This run uses the IHP SG13G2 PDK with a modified .lib file. The gates' delay, capacitance and power values were changed, so the results differ from those of the original IHP SG13G2. The other PDK files (.lef, .gds, wire RC) are unchanged.

===== config.mk =====
export PLATFORM = ihp-sg13g2
export DESIGN_NAME = trisc_seq_controller
export DESIGN_NICKNAME = d
export VERILOG_FILES = /design/src/rtl/trisc_pkg.sv /design/src/rtl/trisc_seq_controller.sv
export SDC_FILE = /design/constraint.sdc
export NUM_CORES = 1
export LEC_CHECK = 0
export ABC_CLOCK_PERIOD_IN_PS = 800
export BUFFER_PORTS_ARGS = -buffer_cell sg13g2_buf_4
export CORE_AREA = 20 20 83 86
export DETAILED_ROUTE_END_ITERATION = 8
export DIE_AREA = 0 0 103 106
export LIB_FILES = /design/modified/sg13g2_stdcell_typ_1p20V_25C.lib
export SLEW_MARGIN = 10
export SYNTH_ARGS = -nofsm -noshare
export SYNTH_HDL_FRONTEND = slang
export SYNTH_SLANG_ARGS = --single-unit

===== constraint.sdc =====
create_clock -name Clock -period 0.8 [get_ports Clock]
set_input_delay 0.04 -clock Clock [delete_from_list [all_inputs] [get_ports Clock]]
set_output_delay 0.04 -clock Clock [all_outputs]
set_load 0.03 [all_outputs]

===== src/rtl/trisc_pkg.sv =====
// Shared constants for the TRISC control sequencer: state encodings, control-word
// bit positions, opcode values and an opcode legality helper.
package trisc_pkg;

    localparam int CW = 15;

    typedef enum logic [3:0] {
        ST_IDLE = 4'd0,
        ST_F0   = 4'd1,
        ST_F1   = 4'd2,
        ST_F2   = 4'd3,
        ST_DEC  = 4'd4,
        ST_MA   = 4'd5,
        ST_RD   = 4'd6,
        ST_LDW  = 4'd7,
        ST_ADDW = 4'd8,
        ST_SUBW = 4'd9,
        ST_STW  = 4'd10,
        ST_INC  = 4'd11,
        ST_CLR  = 4'd12,
        ST_JMP  = 4'd13,
        ST_HALT = 4'd14,
        ST_RSVD = 4'd15
    } state_e;

    // Control word bit positions.
    localparam int B_IR_OUT  = 14;
    localparam int B_PC_OUT  = 13;
    localparam int B_MAR_LD  = 12;
    localparam int B_MEM_RD  = 11;
    localparam int B_MDR_OUT = 10;
    localparam int B_IR_LD   = 9;
    localparam int B_PC_INC  = 8;
    localparam int B_ACC_LD  = 7;
    localparam int B_ACC_OUT = 6;
    localparam int B_ALU_ADD = 5;
    localparam int B_ALU_SUB = 4;
    localparam int B_ACC_INC = 3;
    localparam int B_ACC_CLR = 2;
    localparam int B_MEM_WR  = 1;
    localparam int B_PC_LD   = 0;

    localparam logic [3:0] OP_LDA = 4'h0;
    localparam logic [3:0] OP_STA = 4'h1;
    localparam logic [3:0] OP_ADD = 4'h2;
    localparam logic [3:0] OP_SUB = 4'h3;
    localparam logic [3:0] OP_INC = 4'h6;
    localparam logic [3:0] OP_CLR = 4'h7;
    localparam logic [3:0] OP_JMP = 4'h8;
    localparam logic [3:0] OP_JZ  = 4'h9;
    localparam logic [3:0] OP_HLT = 4'hF;

    function automatic logic opcode_legal(input logic [3:0] op);
        case (op)
            OP_LDA, OP_STA, OP_ADD, OP_SUB,
            OP_INC, OP_CLR, OP_JMP, OP_JZ, OP_HLT: opcode_legal = 1'b1;
            default:                               opcode_legal = 1'b0;
        endcase
    endfunction

endpackage


===== src/rtl/trisc_seq_controller.sv =====
// TRISC control sequencer: fetch/decode/execute FSM with memory wait states,
// conditional branch, halt/resume and a sticky illegal-opcode trap.
module trisc_seq_controller
    import trisc_pkg::*;
#(
    parameter int OPW      = 4,
    parameter int WAIT_EN  = 1,
    parameter int AUTO_RUN = 0
) (
    input  logic           Clock,
    input  logic           Reset,
    input  logic           Run,
    input  logic [OPW-1:0] Opcode,
    input  logic           Zero,
    input  logic           MemReady,
    output logic [CW-1:0]  S,
    output logic [3:0]     state,
    output logic           Halted,
    output logic           IllegalOp
);

    localparam state_e RST_STATE = (AUTO_RUN != 0) ? ST_F0 : ST_IDLE;

    state_e      state_q, state_d;
    logic [3:0]  op_q, op_d;
    logic        illegal_q, illegal_d;
    logic [CW-1:0] s_w;

    logic        mem_ok;
    logic        hi_clear;
    logic [3:0]  op_lo;
    logic        op_legal;

    // With wait states disabled every memory access completes on its entry cycle.
    assign mem_ok   = (WAIT_EN == 0) ? 1'b1 : MemReady;
    assign hi_clear = ((Opcode >> 4) == '0);
    assign op_lo    = Opcode[3:0];
    assign op_legal = hi_clear && opcode_legal(op_lo);

    always_ff @(posedge Clock or posedge Reset) begin
        if (Reset) begin
            state_q   <= RST_STATE;
            op_q      <= '0;
            illegal_q <= 1'b0;
        end else begin
            state_q   <= state_d;
            op_q      <= op_d;
            illegal_q <= illegal_d;
        end
    end

    always_comb begin
        state_d   = state_q;
        op_d      = op_q;
        illegal_d = illegal_q;
        case (state_q)
            ST_IDLE: if (Run) state_d = ST_F0;
            ST_F0:   state_d = ST_F1;
            ST_F1:   if (mem_ok) state_d = ST_F2;
            ST_F2:   state_d = ST_DEC;
            ST_DEC: begin
                op_d = op_lo;
                if (!op_legal) begin
                    state_d   = ST_HALT;
                    illegal_d = 1'b1;
                end else begin
                    case (op_lo)
                        OP_LDA, OP_STA, OP_ADD, OP_SUB: state_d = ST_MA;
                        OP_INC:  state_d = ST_INC;
                        OP_CLR:  state_d = ST_CLR;
                        OP_JMP:  state_d = ST_JMP;
                        OP_JZ:   state_d = Zero ? ST_JMP : ST_F0;
                        OP_HLT:  state_d = ST_HALT;
                        default: begin
                            state_d   = ST_HALT;
                            illegal_d = 1'b1;
                        end
                    endcase
                end
            end
            // Execute states steer from the latched opcode, not the live IR field.
            ST_MA:   state_d = (op_q == OP_STA) ? ST_STW : ST_RD;
            ST_RD: begin
                if (mem_ok) begin
                    case (op_q)
                        OP_ADD:  state_d = ST_ADDW;
                        OP_SUB:  state_d = ST_SUBW;
                        default: state_d = ST_LDW;
                    endcase
                end
            end
            ST_LDW, ST_ADDW, ST_SUBW,
            ST_INC, ST_CLR, ST_JMP: state_d = ST_F0;
            ST_STW:  if (mem_ok) state_d = ST_F0;
            ST_HALT: if (Run && !illegal_q) state_d = ST_F0;
            default: state_d = ST_IDLE;
        endcase
    end

    always_comb begin
        s_w = '0;
        case (state_q)
            ST_F0: begin
                s_w[B_PC_OUT] = 1'b1;
                s_w[B_MAR_LD] = 1'b1;
            end
            ST_F1:   s_w[B_MEM_RD] = 1'b1;
            ST_F2: begin
                s_w[B_MDR_OUT] = 1'b1;
                s_w[B_IR_LD]   = 1'b1;
                s_w[B_PC_INC]  = 1'b1;
            end
            ST_MA: begin
                s_w[B_IR_OUT] = 1'b1;
                s_w[B_MAR_LD] = 1'b1;
            end
            ST_RD:   s_w[B_MEM_RD] = 1'b1;
            ST_LDW: begin
                s_w[B_MDR_OUT] = 1'b1;
                s_w[B_ACC_LD]  = 1'b1;
            end
            ST_ADDW: begin
                s_w[B_MDR_OUT] = 1'b1;
                s_w[B_ALU_ADD] = 1'b1;
                s_w[B_ACC_LD]  = 1'b1;
            end
            ST_SUBW: begin
                s_w[B_MDR_OUT] = 1'b1;
                s_w[B_ALU_SUB] = 1'b1;
                s_w[B_ACC_LD]  = 1'b1;
            end
            ST_STW: begin
                s_w[B_ACC_OUT] = 1'b1;
                s_w[B_MEM_WR]  = 1'b1;
            end
            ST_INC:  s_w[B_ACC_INC] = 1'b1;
            ST_CLR:  s_w[B_ACC_CLR] = 1'b1;
            ST_JMP: begin
                s_w[B_IR_OUT] = 1'b1;
                s_w[B_PC_LD]  = 1'b1;
            end
            default: s_w = '0;
        endcase
    end

    assign S         = s_w;
    assign state     = state_q;
    assign Halted    = (state_q == ST_HALT);
    assign IllegalOp = illegal_q;

endmodule


===== ihp-sg13g2_excerpts/config.mk =====
# Excerpt of ihp-sg13g2/config.mk
# The design's config.mk overrides what is set with ?=.
export DONT_USE_CELLS += \
sg13g2_lgcp_1 \
sg13g2_sighold \
sg13g2_slgcp_1 \
sg13g2_dfrbp_2
export CORE_MARGIN ?= 17.5
export PLACE_DENSITY ?= 0.65
export MIN_ROUTING_LAYER    ?= Metal2
export MAX_ROUTING_LAYER    ?= Metal5

===== ihp-sg13g2_excerpts/tech.lef =====
# Excerpt of ihp-sg13g2/lef/sg13g2_tech.lef
LAYER Metal2
  TYPE ROUTING ;
  DIRECTION VERTICAL ;
  PITCH 0.48 ;
  WIDTH 0.20 ;
END Metal2
LAYER Metal3
  TYPE ROUTING ;
  DIRECTION HORIZONTAL ;
  PITCH 0.42 ;
  WIDTH 0.20 ;
END Metal3
LAYER Metal4
  TYPE ROUTING ;
  DIRECTION VERTICAL ;
  PITCH 0.48 ;
  WIDTH 0.20 ;
END Metal4
LAYER Metal5
  TYPE ROUTING ;
  DIRECTION HORIZONTAL ;
  PITCH 0.42 ;
  WIDTH 0.20 ;
END Metal5
# Excerpt of ihp-sg13g2/lef/sg13g2_stdcell.lef
SITE CoreSite
  CLASS CORE ;
  SIZE 0.48 BY 3.78 ;
END CoreSite

===== ihp-sg13g2_excerpts/setRC.tcl =====
# Excerpt of ihp-sg13g2/setRC.tcl
# Resistance in kohm and capacitance in pF, per um of wire. Final timing uses extracted values instead.
set_layer_rc -layer Metal2 -resistance 2.53519E-03 -capacitance 1.69121E-04
set_layer_rc -layer Metal3 -resistance 1.54329E-03 -capacitance 1.82832E-04
set_layer_rc -layer Metal4 -resistance 6.31424E-04 -capacitance 1.66454E-04
set_layer_rc -layer Metal5 -resistance 6.84051E-04 -capacitance 8.57431E-05
set_wire_rc -signal -resistance 2.07259E-03 -capacitance 1.73072E-04
set_wire_rc -clock -resistance 2.48603E-03 -capacitance 1.44812E-04

===== ihp-sg13g2_excerpts/modified/cells.lib =====
/* Modified .lib (not the original IHP SG13G2 values) */
/* An excerpt, not the whole library; the values are the modified ones that the flow read. It holds,
   for a selection of cell families, the type with the most instances after synthesis of run 1. Some
   cells of the worst setup path after layout of run 1 are included. Delay tables are given for some
   arcs of that path, cut to the rows and columns near its slews and loads. The other tables are
   samples, cut to their first index points. Other cells, attributes and tables are omitted. */
/* /design/modified/sg13g2_stdcell_typ_1p20V_25C.lib (modified) */
library (sg13g2_stdcell_typ_1p20V_25C) {
  delay_model : table_lookup;
  capacitive_load_unit (1,pf);
  leakage_power_unit : "1pW";
  time_unit : "1ns";
  voltage_unit : "1V";
  input_threshold_pct_fall : 50;
  input_threshold_pct_rise : 50;
  nom_voltage : 1.2;
  output_threshold_pct_fall : 50;
  output_threshold_pct_rise : 50;
  slew_lower_threshold_pct_fall : 20;
  slew_lower_threshold_pct_rise : 20;
  slew_upper_threshold_pct_fall : 80;
  slew_upper_threshold_pct_rise : 80;
  power_lut_template (POWER_7x7ds1) {
    variable_1 : input_transition_time;
    variable_2 : total_output_net_capacitance;
  }
  lu_table_template (TIMING_DELAY_7x7ds1) {
    variable_1 : input_net_transition;
    variable_2 : total_output_net_capacitance;
  }
  power_lut_template (passive_POWER_7x1ds1) {
    variable_1 : input_transition_time;
  }
  cell (sg13g2_a221oi_1) {
    area : 14.5152;
    cell_leakage_power : 151.542;
    pin (Y) {
      direction : "output";
      function : "!((A1*A2)+(B1*B2)+C1)";
      timing () {
        related_pin : "A1";
        timing_sense : negative_unate;
        timing_type : combinational;
        cell_rise (TIMING_DELAY_7x7ds1) {
          index_1 ("0.0186, 0.0966, 0.174");
          index_2 ("0.001, 0.0234, 0.039");
          values ( \
            "0.0886357, 0.255101, 0.369284", \
            "0.112164, 0.280374, 0.394842", \
            "0.128493, 0.299425, 0.414136" \
          );
        }
      }
    }
    pin (A1) {
      direction : "input";
      capacitance : 0.00364886;
    }
    pin (A2) {
      direction : "input";
      capacitance : 0.00369304;
    }
    pin (B1) {
      direction : "input";
      capacitance : 0.00359717;
    }
    pin (B2) {
      direction : "input";
      capacitance : 0.00371533;
    }
    pin (C1) {
      direction : "input";
      capacitance : 0.00351276;
    }
  }
  cell (sg13g2_and2_1) {
    area : 9.072;
    cell_leakage_power : 136.234;
    pin (X) {
      direction : "output";
      function : "(A*B)";
      timing () {
        related_pin : "A";
        timing_sense : positive_unate;
        timing_type : combinational;
        cell_rise (TIMING_DELAY_7x7ds1) {
          index_1 ("0.0186, 0.0966, 0.174");
          index_2 ("0.001, 0.0234");
          values ( \
            "0.0483972, 0.0986099", \
            "0.0718957, 0.122819", \
            "0.087316, 0.138842" \
          );
        }
      }
    }
    pin (A) {
      direction : "input";
      capacitance : 0.00381384;
    }
    pin (B) {
      direction : "input";
      capacitance : 0.00380418;
    }
  }
  cell (sg13g2_buf_1) {
    area : 7.2576;
    cell_leakage_power : 91.5631;
    pin (X) {
      direction : "output";
      function : "A";
      timing () {
        related_pin : "A";
        timing_sense : positive_unate;
        timing_type : combinational;
        cell_fall (TIMING_DELAY_7x7ds1) {
          index_1 ("0.0186, 0.0966, 0.174");
          index_2 ("0.001, 0.0234");
          values ( \
            "0.0379428, 0.0776815", \
            "0.0615465, 0.102338", \
            "0.0759031, 0.117694" \
          );
        }
      }
    }
    pin (A) {
      direction : "input";
      capacitance : 0.0027387;
    }
  }
  cell (sg13g2_buf_4) {
    area : 14.5152;
    pin (X) {
      direction : "output";
      function : "A";
      timing () {
        related_pin : "A";
        timing_sense : positive_unate;
        timing_type : combinational;
        cell_fall (TIMING_DELAY_7x7ds1) {
          index_1 ("0.0186, 0.0966");
          index_2 ("0.001, 0.0936");
          values ( \
            "0.0449601, 0.0911851", \
            "0.0718885, 0.11884" \
          );
        }
      }
    }
    pin (A) {
      direction : "input";
      capacitance : 0.0044796;
    }
  }
  cell (sg13g2_dfrbpq_1) {
    area : 48.9888;
    cell_leakage_power : 439.044;
    pin (Q) {
      direction : "output";
      function : "IQ";
    }
    pin (CLK) {
      direction : "input";
      capacitance : 0.00326822;
      internal_power () {
        rise_power (passive_POWER_7x1ds1) {
          index_1 ("0.0186, 0.0966, 0.174");
          values ( \
            "0.00784323, 0.00756895, 0.0075877" \
          );
        }
      }
    }
    pin (D) {
      direction : "input";
      capacitance : 0.00167515;
    }
    pin (RESET_B) {
      direction : "input";
      capacitance : 0.00600226;
    }
    ff (IQ,IQN) {
      clear : "RESET_B'";
      clocked_on : "CLK";
      next_state : "D";
    }
  }
  cell (sg13g2_dfrbpq_2) {
    area : 50.8032;
    pin (Q) {
      direction : "output";
      function : "IQ";
      timing () {
        related_pin : "CLK";
        timing_sense : non_unate;
        timing_type : rising_edge;
        cell_fall (TIMING_DELAY_7x7ds1) {
          index_1 ("0.0186, 0.0966");
          index_2 ("0.001, 0.0468");
          values ( \
            "0.0950737, 0.130626", \
            "0.116493, 0.152004" \
          );
        }
      }
    }
    pin (CLK) {
      direction : "input";
      capacitance : 0.00327929;
    }
    pin (D) {
      direction : "input";
      capacitance : 0.00167947;
    }
    pin (RESET_B) {
      direction : "input";
      capacitance : 0.00605425;
    }
    ff (IQ,IQN) {
      clear : "RESET_B'";
      clocked_on : "CLK";
      next_state : "D";
    }
  }
  cell (sg13g2_inv_1) {
    area : 5.4432;
    cell_leakage_power : 60.4831;
    pin (Y) {
      direction : "output";
      function : "!(A)";
      timing () {
        related_pin : "A";
        timing_sense : negative_unate;
        timing_type : combinational;
        cell_rise (TIMING_DELAY_7x7ds1) {
          index_1 ("0.0186, 0.0966");
          index_2 ("0.001, 0.0234");
          values ( \
            "0.0129558, 0.053485", \
            "0.025095, 0.0802488" \
          );
        }
      }
    }
    pin (A) {
      direction : "input";
      capacitance : 0.00361299;
    }
  }
  cell (sg13g2_mux2_1) {
    area : 18.144;
    cell_leakage_power : 263.583;
    pin (X) {
      direction : "output";
      function : "(!S*A0)+(S*A1)";
      timing () {
        related_pin : "A0";
        timing_sense : positive_unate;
        timing_type : combinational;
        cell_rise (TIMING_DELAY_7x7ds1) {
          index_1 ("0.0186, 0.0966");
          index_2 ("0.001, 0.0234");
          values ( \
            "0.0575442, 0.108982", \
            "0.0834113, 0.135091" \
          );
        }
      }
    }
    pin (A0) {
      direction : "input";
      capacitance : 0.00400399;
    }
    pin (A1) {
      direction : "input";
      capacitance : 0.00415384;
    }
    pin (S) {
      direction : "input";
      capacitance : 0.00727245;
    }
  }
  cell (sg13g2_nand2_1) {
    area : 7.2576;
    cell_leakage_power : 73.9335;
    pin (Y) {
      direction : "output";
      function : "!(A*B)";
    }
    pin (A) {
      direction : "input";
      capacitance : 0.00427118;
    }
    pin (B) {
      direction : "input";
      capacitance : 0.00440762;
    }
  }
  cell (sg13g2_nand2b_1) {
    area : 9.072;
    pin (Y) {
      direction : "output";
      function : "!(!A_N*B)";
      timing () {
        related_pin : "A_N";
        timing_sense : positive_unate;
        timing_type : combinational;
        cell_fall (TIMING_DELAY_7x7ds1) {
          index_1 ("0.0186, 0.0966");
          index_2 ("0.001, 0.0234");
          values ( \
            "0.0451082, 0.114254", \
            "0.0682978, 0.137871" \
          );
        }
      }
    }
    pin (A_N) {
      direction : "input";
      capacitance : 0.00331843;
    }
    pin (B) {
      direction : "input";
      capacitance : 0.00447755;
    }
  }
  cell (sg13g2_nor2_1) {
    area : 7.2576;
    cell_leakage_power : 116.922;
    pin (Y) {
      direction : "output";
      function : "!(A+B)";
      timing () {
        related_pin : "A";
        timing_sense : negative_unate;
        timing_type : combinational;
        cell_rise (TIMING_DELAY_7x7ds1) {
          index_1 ("0.0186, 0.0966");
          index_2 ("0.001, 0.0234");
          values ( \
            "0.0322999, 0.133146", \
            "0.0505202, 0.157111" \
          );
        }
      }
      internal_power () {
        related_pin : "B";
        rise_power (POWER_7x7ds1) {
          index_1 ("0.0186, 0.0966");
          index_2 ("0.001, 0.0234, 0.039");
          values ( \
            "0.00169615, 0.0020134, 0.00201531", \
            "0.00163281, 0.00182107, 0.00184804" \
          );
        }
      }
    }
    pin (A) {
      direction : "input";
      capacitance : 0.00389207;
    }
    pin (B) {
      direction : "input";
      capacitance : 0.0037364;
    }
  }
  cell (sg13g2_o21ai_1) {
    area : 9.072;
    cell_leakage_power : 97.5128;
    pin (Y) {
      direction : "output";
      function : "!((A1+A2)*B1)";
      timing () {
        related_pin : "A1";
        timing_sense : negative_unate;
        timing_type : combinational;
        cell_rise (TIMING_DELAY_7x7ds1) {
          index_1 ("0.0186, 0.0966, 0.174");
          index_2 ("0.001, 0.0234, 0.039");
          values ( \
            "0.0501311, 0.16772, 0.248238", \
            "0.0715112, 0.192024, 0.272754", \
            "0.085413, 0.212824, 0.293849" \
          );
        }
      }
      internal_power () {
        related_pin : "B1";
        rise_power (POWER_7x7ds1) {
          index_1 ("0.0186, 0.0966");
          index_2 ("0.001, 0.0234");
          values ( \
            "0.0014327, 0.00186716", \
            "0.00130295, 0.00166749" \
          );
        }
      }
    }
    pin (A1) {
      direction : "input";
      capacitance : 0.00438302;
    }
    pin (A2) {
      direction : "input";
      capacitance : 0.00434278;
    }
    pin (B1) {
      direction : "input";
      capacitance : 0.00417252;
    }
  }
  cell (sg13g2_or2_1) {
    area : 9.072;
    cell_leakage_power : 122.938;
    pin (X) {
      direction : "output";
      function : "(A+B)";
      timing () {
        related_pin : "A";
        timing_sense : positive_unate;
        timing_type : combinational;
        cell_rise (TIMING_DELAY_7x7ds1) {
          index_1 ("0.0186, 0.0966");
          index_2 ("0.001, 0.0234, 0.039");
          values ( \
            "0.0512937, 0.11133, 0.150854", \
            "0.0851127, 0.145625, 0.185198" \
          );
        }
      }
    }
    pin (A) {
      direction : "input";
      capacitance : 0.00261688;
    }
    pin (B) {
      direction : "input";
      capacitance : 0.00243495;
    }
  }
}

Results with the modified .lib:
======== Word level (Yosys, flattened, before mapping) ========
Memories as Yosys holds them, arrays and structs flattened.
Index checks and enable logic that the tools add are counted.
word-level totals
  memory bits (read-only) ................. 16
  bits in registers ....................... 9
  memories ................................ 1
  logic and storage cells ................. 75
  output and inout bits ................... 21
cells by class
  reductions and logical operators ........ 14
  equality and inequality tests ........... 31
  muxes and demuxes ....................... 26
memory list
  memory           words  width  rd ports  clocked after memory_dff  write ports  RTL line         RTL
  (no name shown)  16     1      1         0                         0            trisc_pkg.sv:54  case (op)
operator list
  kind                  count
  $eq A4 B4 Y1 const B  10
  $pmux W4 S10          1
  $mux W4               8
  $eq A4 B2 Y1 const B  6
  $eq A4 B3 Y1 const B  6
  $pmux W4 S5           1
  $mux W1               14
  $eq A4 B1 Y1 const B  3
  $ne A2 B2 Y1 const B  5
  $reduce_or A9 Y1      1
  $logic_not A4 Y1      2
  $pmux W4 S2           1
  $reduce_or A4 Y1      2
  $reduce_or A2 Y1      3
  $reduce_or A6 Y1      1
  $reduce_and A5 Y1     1
  $reduce_or A3 Y1      1
  $mux W2               1
  $ne A2 B1 Y1 const B  1
  $reduce_and A2 Y1     1
  $logic_and A1 B1 Y1   1
  $logic_not A1 Y1      1

======== Depth between registers and ports, before layout ========
Gate-level depths: netlist of run 1.
  depth in word-level cells ............... 5
  mapped depth ............................ 5
  depth with buffers taken out ............ 4

======== Worst setup path after synthesis of run 1 ========
OpenSTA, ideal clock, no wires.
  kind .................................... register -> register
  start point ............................. register state_q[2], in the netlist state[2]
  end point ............................... register state_q[2], in the netlist state[2]
  clock period less this slack ............ 0.802 ns
  library setup time ...................... 0.067 ns
  arrival ................................. 0.735 ns
  buffers on the path ..................... 1
  data required time ...................... 0.733 ns
  setup slack ............................. -0.002 ns
  stages on the path, launching flop included .. 6
  cell sequence ........................... dfrbpq_1 -> buf_16 -> nand2_2 -> a221oi_1 -> and3_1 -> or4_1
between the ends
  cells in the longest elaborated chain, start to end .. 3
  elaborated cells on any way between the ends .. 23
  classes of those cells .................. eq/ne: 19; mux: 1; reduce/logical: 3
ends and longest elaborated chain
  item                                                      RTL line                    RTL
  start, declared                                           trisc_seq_controller.sv:24  state_e state_q, state_d;
  start signal, assigned                                    trisc_seq_controller.sv:46  state_q <= state_d;
  $eq A4 B3 Y1 (tied with other cells)                      trisc_seq_controller.sv:56  case (state_q)
  $reduce_or A6 Y1 (tied with other cells)                  trisc_seq_controller.sv:56
  $pmux W4 S10 / $reduce_and A5 Y1 (equally long branches)  -
Parallel ways exist; a longest one is shown, timed or not.
A chain may end at the register's enable or synchronous reset.

======== Worst setup path in the final report of run 1 ========
  start point ............................. register state_q[1], in the netlist state[1]
  end point ............................... output S[4]
between the ends
  cells in the longest elaborated chain, start to end .. 2
ends and longest elaborated chain
  item           RTL line                     RTL
  $eq A4 B4 Y1   trisc_seq_controller.sv:102  case (state_q)
  $mux W1        trisc_seq_controller.sv:102
  end, declared  trisc_seq_controller.sv:16   output logic [CW-1:0] S,
No other way between the ends.

======== The excerpt's cells in the synthesized netlist of run 1 ========
instances and area
  library cell      count  area (µm²)
  nor2_1            17     123.4
  o21ai_1           11     99.8
  dfrbpq_1          9      440.9
  nand2_1           9      65.3
  nand2b_1          8      72.6
  inv_1             6      32.7
  buf_1             5      36.3
  a221oi_1          4      58.1
  and2_1            4      36.3
  or2_1             4      36.3
  mux2_1            3      54.4
  other types (15)  25     299.3
  all cells         105    1,355.3

======== Slew, load and delay along the final worst setup path of run 1 ========
Extracted parasitics: loads include the wires, and delays are computed at the effective capacitance, not at the whole load.
start of the path
  kind .................................... register -> output
  launch clock arrival .................... 0.1199 ns
arc by arc
  library cell  pins      transitions   input wire delay (ns)  input transition (ns)  fanout  load capacitance (pF)  arc delay (ns)
  dfrbpq_2      CLK to Q  rise to fall  0.0000                 0.0498                 5       0.0230                 0.1205
  buf_4         A to X    fall to fall  0.0003                 0.0273                 8       0.0402                 0.0674
  buf_1         A to X    fall to fall  0.0004                 0.0318                 4       0.0228                 0.0807
  nand2b_1      A_N to Y  fall to fall  0.0001                 0.0560                 2       0.0112                 0.0878
  buf_2         A to X    fall to fall  0.0000                 0.0558                 5       0.0245                 0.0791
  nor2_1        A to Y    fall to rise  0.0004                 0.0360                 1       0.0058                 0.0584
  buf_4         A to X    rise to rise  0.0000                 0.0580                 1       0.0363                 0.0868
at the end point
  arrival ................................. 0.7024 ns
  data required time ...................... 0.7600 ns
  setup slack ............................. 0.0576 ns

Results with the modified .lib:
==> run metrics, run 1 <==
status finished, final reports clean; Reg2Reg Capture Point state[3]$_DFFE_PP0P_; Detail Route Antenna Nets 0; CP Capture Type output pin; DRC errors left 0; pwr/cell area 1661 nW/um2; via count 836; Critical Path Start Type flip-flop; reg-to-reg startpoint state[3]$_DFFE_PP0P_; Worst Max-Slew Pin Slew 0.1721 ns; Data arrival, critical path 0.70 ns; Hold Crit Class in -> reg; Post-Synthesis Cells 105; vias in the first global route 834; Final Cell Area 1834 um2; Max Clk Rate 1347 MHz; Seq cells post-synth 9; Ys Warns 1; Tcrit/Tclk final 92.80%; die height 106 um; Nets 153; Post-CTS Setup Bufs 0; clock root buffer buf_2; FF-to-FF path depth 5; Metal3 Use GR 6.912%; Syn Area/Cell 12.91 um2; crit path max fanout 8; Initial DRT Pass Iterations 4; end point of the critical path S[4]; CORE AREA 3774 um2; Final Hold Vio Count 0; Metal4 Use GR 0.1379%; post-synth cell types 26; IR Drop Worst-Case VDD 9312 uV; Initial Util 35.91%; area of placed instances 1789 um2; ratio of cells with drive above 1 in the final layout 30.07%; Static Leakage 106.9 nW; Core Rows 16; routing usage on Metal2 11.68%; critical path class reg -> out; setup violators final 0; sequential cell area fraction in the yosys report 32.53%; max-fanout violation count 0; H-tree levels 1; Fin Setup TNS 0 ns; cell area after synthesis 1355 um2; Post-Route WL 3.404 mm; RSZ-0062 raised after global routing false; routability congestion estimate from global placement 0.5077; Max clock buf depth 2; port buffer count 29; beginning of the worst hold path Opcode[0]; routed len/inst 23.80 um; CTS buffer count 3; DPL Wire Length 2.882 mm; critical path data required time 0.76 ns; n_taps 0; Iter 0 DRT Violations 46; Overflow after GRT 0; P&R area growth vs syn 35.34%; crit path from state[1]$_DFFE_PP0P_; pins over their slew limit 0; diode count 0; syn nets 114; first-pass GRT wire length 5.392 mm; die width 103 um; Clock Skew 0.009517 ns; GRT Overall Usage 4.499%; initial antenna violation count 0; worst rel slew slack 93.14%; # IOs 30; Num Clock Sinks 9; min Tclk post-route 0.7424 ns; clock latency on the worst-skew pair 0.12 ns; DIE AREA 10,920 um2; R2R setup slack 0.11 ns; Filler cells 235; pin count of the biggest net entering global routing 9; Worst-path clk slew 0.05 ns; Top Usage Layer GRT Metal2; TritonCTS clock tree done; Max-Cap Viols 0; vias per cell 5.846
## cell usage after synthesis (all sizes together)
| cell | number | share of area [%] |
|---|---|---|
| nor2 | 17 | 9.1 |
| inv | 6 | 2.4 |
| mux2 | 3 | 4.0 |
| buf | 7 | 6.7 |
| nand4 | 1 | 0.80 |
| nand2 | 10 | 5.6 |
| and3 | 1 | 0.94 |
| nand3b | 2 | 1.9 |
| nor3 | 1 | 0.67 |
| o21ai | 11 | 7.4 |
| nor2b | 2 | 1.6 |
| a21oi | 3 | 2.0 |
| nand3 | 6 | 4.0 |
| and2 | 4 | 2.7 |
| a21o | 2 | 1.9 |
| or4 | 1 | 1.1 |
| dfrbpq | 9 | 33 |
| a22oi | 2 | 1.6 |
| or2 | 5 | 3.5 |
| nand2b | 8 | 5.4 |
| a221oi | 4 | 4.3 |
## placed cells by master (no fill, tap or decap), drive strengths merged, types with 3 or more instances in the layout
cell / count
nand2: 10
a21oi: 3
nand2b: 8
buf: 44
dfrbpq: 9
nand3: 6
or2: 5
inv: 7
nor2: 17
mux2: 3
a221oi: 4
o21ai: 11
and2: 4
## flip-flops by register name (all words and copies together), names as in the netlist
name / flops
state: 4
op_q: 4
IllegalOp: 1
## report_power, final
group | total (mW) | internal [mW] | switching, mW
Sequential | 0.867 | 0.662 | 0.205
Clock | 0.186 | 0.0743 | 0.112
Combinational | 1.99 | 0.810 | 1.18
## layout make-up
cell class / count / area [um2] / area share [%]
multi-input cells: 83 / 798.3 / 43.52
inverters: 6 / 32.66 / 1.780
clock buffers: 3 / 27.22 / 1.484
repair buffers: 41 / 526.2 / 28.68
flip-flops and latches: 9 / 444.5 / 24.23
clock inverters: 1 / 5.443 / 0.2967
## worst max-delay path: stages (launching register included)
cell	delay (ns)
dfrbpq_2	0.12
buf_4	0.07
buf_1	0.08
nand2b_1	0.09
buf_2	0.08
nor2_1	0.06
buf_4	0.09
## per-stage QoR
stage	std cells	util (%)	power [mW]	hold WS, ns	worst slack (ns)
after floorplan	105	-	2.160	0.1217	0.007762
after global placement	139	47.40	2.831	0.1915	0.1120
after detailed placement	139	47.40	2.847	0.1945	0.1117
after CTS	143	48.27	3.034	0.07518	0.01957
after global routing	143	48.61	3.276	0.07317	0.01207
final	143	48.61	3.046	0.07744	0.05757
## timing repair
| action | in CTS | in global routing |
|---|---|---|
| resized for setup | 0 | 5 |
| hold buffers | 0 | 0 |
| setup endpoints to repair | 0 | 10 |
## worst min-delay path by stage
| stage | to | slack, ns | depth (start not counted) |
|---|---|---|---|
| after floorplan | op_q[1]$_DFFE_PP0P_ | 0.12 | 2 |
| after global placement | op_q[0]$_DFFE_PP0P_ | 0.19 | 2 |
| after detailed placement | op_q[0]$_DFFE_PP0P_ | 0.19 | 2 |
| after CTS | op_q[0]$_DFFE_PP0P_ | 0.08 | 2 |
| after global routing | op_q[0]$_DFFE_PP0P_ | 0.07 | 2 |
| final | op_q[0]$_DFFE_PP0P_ | 0.08 | 2 |
## kinds of logic after synthesis
logic type	count (synthesis)	share of synthesized area (%)
AO/OA/AOI/OAI	22	17.13
multiplexers	3	4.016
AND/OR/NAND/NOR	58	37.22
flip-flops	9	32.53
buffers and inverters	13	9.104
## routing by layer
layer   part of all wire [%]  up-vias  wire (um)
Metal3                    45       26       1525
Metal4                   3.6        0        121
Metal2                    52      374       1757
Metal1                     -      436          -
Metal5                     0        -          0
Note: power is estimated with default switching activity, not from simulation.
==> inputs of run 2 (changes only) <==
--- a/config.mk
+++ b/config.mk
@@ -11,7 +11,8 @@
 export DETAILED_ROUTE_END_ITERATION = 8
 export DIE_AREA = 0 0 103 106
 export LIB_FILES = /design/modified/sg13g2_stdcell_typ_1p20V_25C.lib
-export SLEW_MARGIN = 10
+export PLACE_DENSITY = 0.63
+export SLEW_MARGIN = 40
 export SYNTH_ARGS = -nofsm -noshare
 export SYNTH_HDL_FRONTEND = slang
 export SYNTH_SLANG_ARGS = --single-unit
Results with the modified .lib:
==> run 2 against run 1 <==
Compared with the run above:
- utilization shrank 0.77 points
- count of clock-buffer cells in the layout is the same
- largest power group unchanged
- highest routed layer is now Metal5
- clock skew shrank 0.0029 ns
- worst hold slack lost 0.0082 ns
- first-iteration DRC count grew 57%
==> run metrics, run 2 (synthesized netlist as in run 1, its figures left out) <==
DPL Wire Length 2.825 mm (-2.0%); clock latency on the worst-skew pair 0.12 ns (about the same); routed len/inst 23.64 um (-0.69%); Fin Setup TNS 0 ns (unchanged); P&R area growth vs syn 33.20%; critical path class reg -> out; Worst-path clk slew 0.05 ns (about the same); CP Capture Type output pin; DIE AREA 10,920 um2 (unchanged); crit path max fanout 7 (-1); Nets 152 (-0.65%); Core Rows 16 (unchanged); # IOs 30 (unchanged); max-fanout violation count 0 (unchanged); Final Hold Vio Count 0 (unchanged); n_taps 0 (unchanged); routability congestion estimate from global placement 0.5062 (-0.30%); clock root buffer buf_2; Initial DRT Pass Iterations 4 (unchanged); die height 106 um (unchanged); Final Cell Area 1805 um2 (-1.6%); hold buffers post-CTS 0 (unchanged); Clock Skew 0.006578 ns (-0.002939 ns); pwr/cell area 1653 nW/um2 (-0.49%); Iter 0 DRT Violations 72 (+57%); port buffer count 29 (unchanged); CTS buffer count 3 (unchanged); Detail Route Antenna Nets 0 (unchanged); diode count 0 (unchanged); setup violators final 0 (unchanged); ratio of cells with drive above 1 in the final layout 26.76% (-3.3 points); DRC errors left 0 (unchanged); end point of the critical path S[1]; total power 2.984 mW (-2.1%); Max-Cap Viols 0 (unchanged); RSZ-0062 raised after global routing false; vias in the first global route 864 (+3.6%); R2R setup slack 0.10 ns (about the same); critical path data required time 0.76 ns (about the same); die width 103 um (unchanged); FF-to-FF path depth 5 (unchanged); H-tree levels 1 (unchanged); vias per cell 5.634 (-3.6%); min Tclk post-route 0.7357 ns (-0.006695 ns); area of placed instances 1767 um2 (-1.2%); Worst Max-Slew Pin Slew 0.1514 ns (-0.02071 ns); TritonCTS clock tree done; Static Leakage 107.2 nW (+0.25%); worst rel slew slack 93.96% (+0.83 points); GRT Overall Usage 4.470% (-0.029 points); Critical Path Start Type flip-flop; via count 800 (-4.3%); Num Clock Sinks 9 (unchanged); Reg2Reg Capture Point state[0]$_DFFE_PP0P_; Max Clk Rate 1359 MHz (+0.91%); cts repair resizes 0 (unchanged); Max clock buf depth 2 (unchanged); IR Drop Worst-Case VDD 13,340 uV (+43%); most common cell after layout, fill and taps aside buf_4; Hold Crit Class in -> reg; Tcrit/Tclk final 91.97% (-0.84 points); Data arrival, critical path 0.70 ns (about the same); reg-to-reg startpoint state[3]$_DFFE_PP0P_; Initial Util 35.91% (unchanged); pin count of the biggest net entering global routing 9 (unchanged); pins over their slew limit 0 (unchanged); crit path from state[3]$_DFFE_PP0P_; first-pass GRT wire length 5.472 mm (+1.5%); Post-Route WL 3.357 mm (-1.4%); Overflow after GRT 0 (unchanged); status finished, final reports clean; initial antenna violation count 0 (unchanged); CORE AREA 3774 um2 (unchanged); Post-CTS Setup Bufs 0 (unchanged); most frequent cells in the layout buf_4 (29), nor2_1 (16), o21ai_1 (11)
==> run 2: critical path: stages, from the launching register on <==
cell	delay, ns
dfrbpq_1	0.17
buf_1	0.12
nand2_1	0.10
nor2_1	0.09
buf_4	0.10
==> run 2: layout make-up <==
class | instances | area, um2
clock buffer | 3 | 27.22
clock inverter | 1 | 5.443
fill | 237 | 1969
inverter | 6 | 32.66
multi-input combinational | 83 | 794.7
sequential | 9 | 442.7
timing repair buffer | 40 | 502.6
==> run 2: routing by layer <==
metal | GRT usage, % | vias up | wire [um]
Metal1 | - | 436 | -
Metal2 | 11.45 | 353 | 1781
Metal3 | 7.077 | 9 | 1544
Metal4 | 0 | 2 | 24
Metal5 | 0 | - | 7
==> run 2: worst min path at each step <==
stage / slack, ns / depth (start not counted) / end / start
finish: 0.07 / 2 / op_q[0]$_DFFE_PP0P_ / Opcode[0]
global route: 0.06 / 2 / op_q[0]$_DFFE_PP0P_ / Opcode[0]
CTS: 0.07 / 2 / op_q[0]$_DFFE_PP0P_ / Opcode[0]
detailed placement: 0.19 / 3 / op_q[1]$_DFFE_PP0P_ / Opcode[1]
global placement: 0.19 / 2 / op_q[0]$_DFFE_PP0P_ / Opcode[0]
floorplan: 0.12 / 2 / op_q[1]$_DFFE_PP0P_ / Opcode[1]
==> run 2: through the flow <==
step                      utilization (%)  std cells  hold WS [ns]  setup slack [ns]
after floorplan                         -        105        0.1217          0.007762
after global placement              46.83        138        0.1895            0.1095
after detailed placement            46.83        138        0.1906            0.1234
after CTS                           47.69        142       0.06608           0.02493
after global routing                47.84        142       0.06411          0.001721
final                               47.84        142       0.06922           0.06426
==> run 2: power by group <==
| part | total (mW) | internal (mW) | switching, mW |
|---|---|---|---|
| Clock | 0.186 | 0.0743 | 0.112 |
| Sequential | 0.867 | 0.658 | 0.208 |
| Combinational | 1.93 | 0.765 | 1.17 |
| Total | 2.98 | 1.50 | 1.49 |
==> inputs of run 3 (changes only) <==
--- a/config.mk
+++ b/config.mk
@@ -5,13 +5,13 @@
 export SDC_FILE = /design/constraint.sdc
 export NUM_CORES = 1
 export LEC_CHECK = 0
-export ABC_CLOCK_PERIOD_IN_PS = 800
+export ABC_CLOCK_PERIOD_IN_PS = 850
 export BUFFER_PORTS_ARGS = -buffer_cell sg13g2_buf_4
 export CORE_AREA = 20 20 83 86
 export DETAILED_ROUTE_END_ITERATION = 8
 export DIE_AREA = 0 0 103 106
 export LIB_FILES = /design/modified/sg13g2_stdcell_typ_1p20V_25C.lib
-export PLACE_DENSITY = 0.63
+export PLACE_DENSITY = 0.61
 export SLEW_MARGIN = 40
 export SYNTH_ARGS = -nofsm -noshare
 export SYNTH_HDL_FRONTEND = slang
==> constraint.sdc (replaced) <==
create_clock -name Clock -period 0.85 [get_ports Clock]
set_input_delay 0.0425 -clock Clock [delete_from_list [all_inputs] [get_ports Clock]]
set_output_delay 0.0425 -clock Clock [all_outputs]
set_load 0.03 [all_outputs]
Results with the modified .lib:
==> run 3 against run 2 <==
Compared with the run above:
- first-iteration DRC count down 21%
- cell count did not move
- global-route usage decreased by 0.058 points
- total power decreased by 6.8%
- via count up 3.9%
- setup slack gained 0.010 ns
- sequential cell count is the same
- design area decreased by 0.40%
- utilization fell by 0.19 points
- critical endpoint is now S[8]
- highest routed layer is now Metal4
==> run metrics, run 3 (synthesized netlist as in run 1, its figures left out) <==
Core Util, Final 47.64% (-0.19 points); H-tree levels 1 (unchanged); Initial DRT Pass Iterations 4 (unchanged); Worst Max-Slew Pin Slew 0.1635 ns (+0.01204 ns); cells along the critical path buf_1, nand2_1, nor2_1, buf_4; crit path max fanout 8 (+1); Initial Util 35.91% (unchanged); RSZ-0062 raised after global routing false; FF-to-FF path depth 5 (unchanged); die height 106 um (unchanged); Hold Crit Depth 3 (+1); die width 103 um (unchanged); post-route insts no fill 142 (unchanged); Critical Path Start Type flip-flop; Metal2 WL 1.801 mm (+1.1%); Detail Route Antenna Nets 0 (unchanged); Num Clock Sinks 9 (unchanged); Comb pwr share 64.9% (+0.2 points); via count 831 (+3.9%); n_taps 0 (unchanged); slowest stage delay, CP 0.14 ns (-0.03 ns); critical path class reg -> out; clock latency on the worst-skew pair 0.11 ns (about the same); Max Clk Rate 1290 MHz; ratio of cells with drive above 1 in the final layout 24.65% (-2.1 points); port buffer count 29 (unchanged); # IOs 30 (unchanged); hold buffers post-CTS 0 (unchanged); Iter 0 DRT Violations 57 (-21%); CORE AREA 3774 um2 (unchanged); sw frac 49.80% (about the same); initial antenna violation count 0 (unchanged); cts repair resizes 0 (unchanged); P&R area growth vs syn 32.66%; vias in the first global route 911 (+5.4%); worst rel slew slack 93.48% (-0.48 points); clock root buffer buf_2; Clock Skew 0.0006709 ns (-0.005907 ns); setup violators final 0 (unchanged); Post-CTS Setup Bufs 0 (unchanged); most common cell after layout, fill and taps aside buf_4; vias per cell 5.852 (+3.9%); Nets 152 (unchanged); Overflow after GRT 0 (unchanged); routed len/inst 23.85 um (+0.89%); max-fanout violation count 0 (unchanged); Data arrival, critical path 0.73 ns (+0.03 ns); DIE AREA 10,920 um2 (unchanged); TritonCTS clock tree done; Max clock buf depth 2 (unchanged); pin count of the biggest net entering global routing 9 (unchanged); CP max stage cell dfrbpq_1; Metal4 routed WL 44 um (+83%); CP Capture Type output pin; P_int 1.395 mW (-6.8%); Core Rows 16 (unchanged); area of placed instances 1765 um2 (-0.10%); pins over their slew limit 0 (unchanged); Hold Crit Class in -> reg; Net Sw Power 1.384 mW (-6.9%); Post-Route WL 3.387 mm (+0.89%); Clk pwr share 6.1% (about the same); IR Drop Worst-Case VDD 22,480 uV (+68%); Metal3 Wirelength 1.540 mm (-0.26%); Static Leakage 106.9 nW (-0.20%); CTS buffer count 3 (unchanged); part of the power in registers 29.0% (about the same); Final Hold Vio Count 0 (unchanged); Tcrit/Tclk final 91.22%; DRC errors left 0 (unchanged); Fin Setup TNS 0 ns (unchanged); GRT Overall Usage 4.412% (-0.058 points); Max-Cap Viols 0 (unchanged); diode count 0 (unchanged); routability congestion estimate from global placement 0.4938 (-2.4%); first-pass GRT wire length 5.472 mm (unchanged); min Tclk post-route 0.7753 ns; total power 2.780 mW (-6.8%); DPL Wire Length 2.803 mm (-0.78%); placed cell count 138 (unchanged); most frequent cells in the layout buf_4 (29), nor2_1 (17), o21ai_1 (11), buf_1 (11); critical path data required time 0.81 ns (+0.05 ns); Worst-path clk slew 0.04 ns (about the same); Top Metal Used Metal4; Final Cell Area 1798 um2 (-0.40%); status finished, final reports clean; pwr/cell area 1546 nW/um2 (-6.5%)
-- run 3: cell type report --
| type | count | area, um2 |
|---|---|---|
| Inverter | 6 | 32.66 |
| Sequential cell | 9 | 440.9 |
| Clock inverter | 1 | 5.443 |
| Fill cell | 245 | 1976 |
| Multi-Input combinational cell | 83 | 791.1 |
| Timing Repair Buffer | 40 | 500.8 |
| Clock buffer | 3 | 27.22 |
-- run 3: layer usage --
layer | vias up | global-route usage [%]
Metal4 | 0 | 0
Metal1 | 436 | -
Metal3 | 9 | 7.044
Metal2 | 386 | 11.22
Metal5 | - | 0
-- run 3: through the flow --
step,setup WS [ns],hold slack [ns]
finish,0.07466,0.07855
global route,0.01449,0.07718
CTS,0.06489,0.07737
detailed placement,0.1502,0.1957
global placement,0.1556,0.1928
floorplan,0.04794,0.1242
-- run 3: worst paths after layout --
kind | slack [ns] | endpoint | startpoint
worst max-delay path | 0.07 | S[8] | state[1]$_DFFE_PP0P_
worst min register to register | 0.21 | op_q[3]$_DFFE_PP0P_ | op_q[3]$_DFFE_PP0P_
min in group asynchronous | 0.11 | op_q[0]$_DFFE_PP0P_ | Reset
worst max register to register | 0.13 | state[2]$_DFFE_PP0P_ | state[1]$_DFFE_PP0P_
worst min-delay path | 0.08 | op_q[1]$_DFFE_PP0P_ | Opcode[1]
max in group asynchronous | 0.59 | state[0]$_DFFE_PP0P_ | Reset
-- run 3: critical path: cells and delay by family (launching register included) --
family	cells	cell delay, ns
flip-flops	1	0.14
AND/OR/NAND/NOR	2	0.23
buffers and inverters	2	0.25
-- run 3: power by group through the flow --
stage / sequential [mW] / clock (mW) / combinational, mW
4_1_cts: 0.812 / 0.175 / 1.81
3_5_place_dp: 0.816 / 0 / 1.81
5_1_grt: 0.829 / 0.188 / 1.96
3_3_place_gp: 0.815 / 0 / 1.82
2_1_floorplan: 0.837 / 0 / 1.19
6_report: 0.807 / 0.169 / 1.80
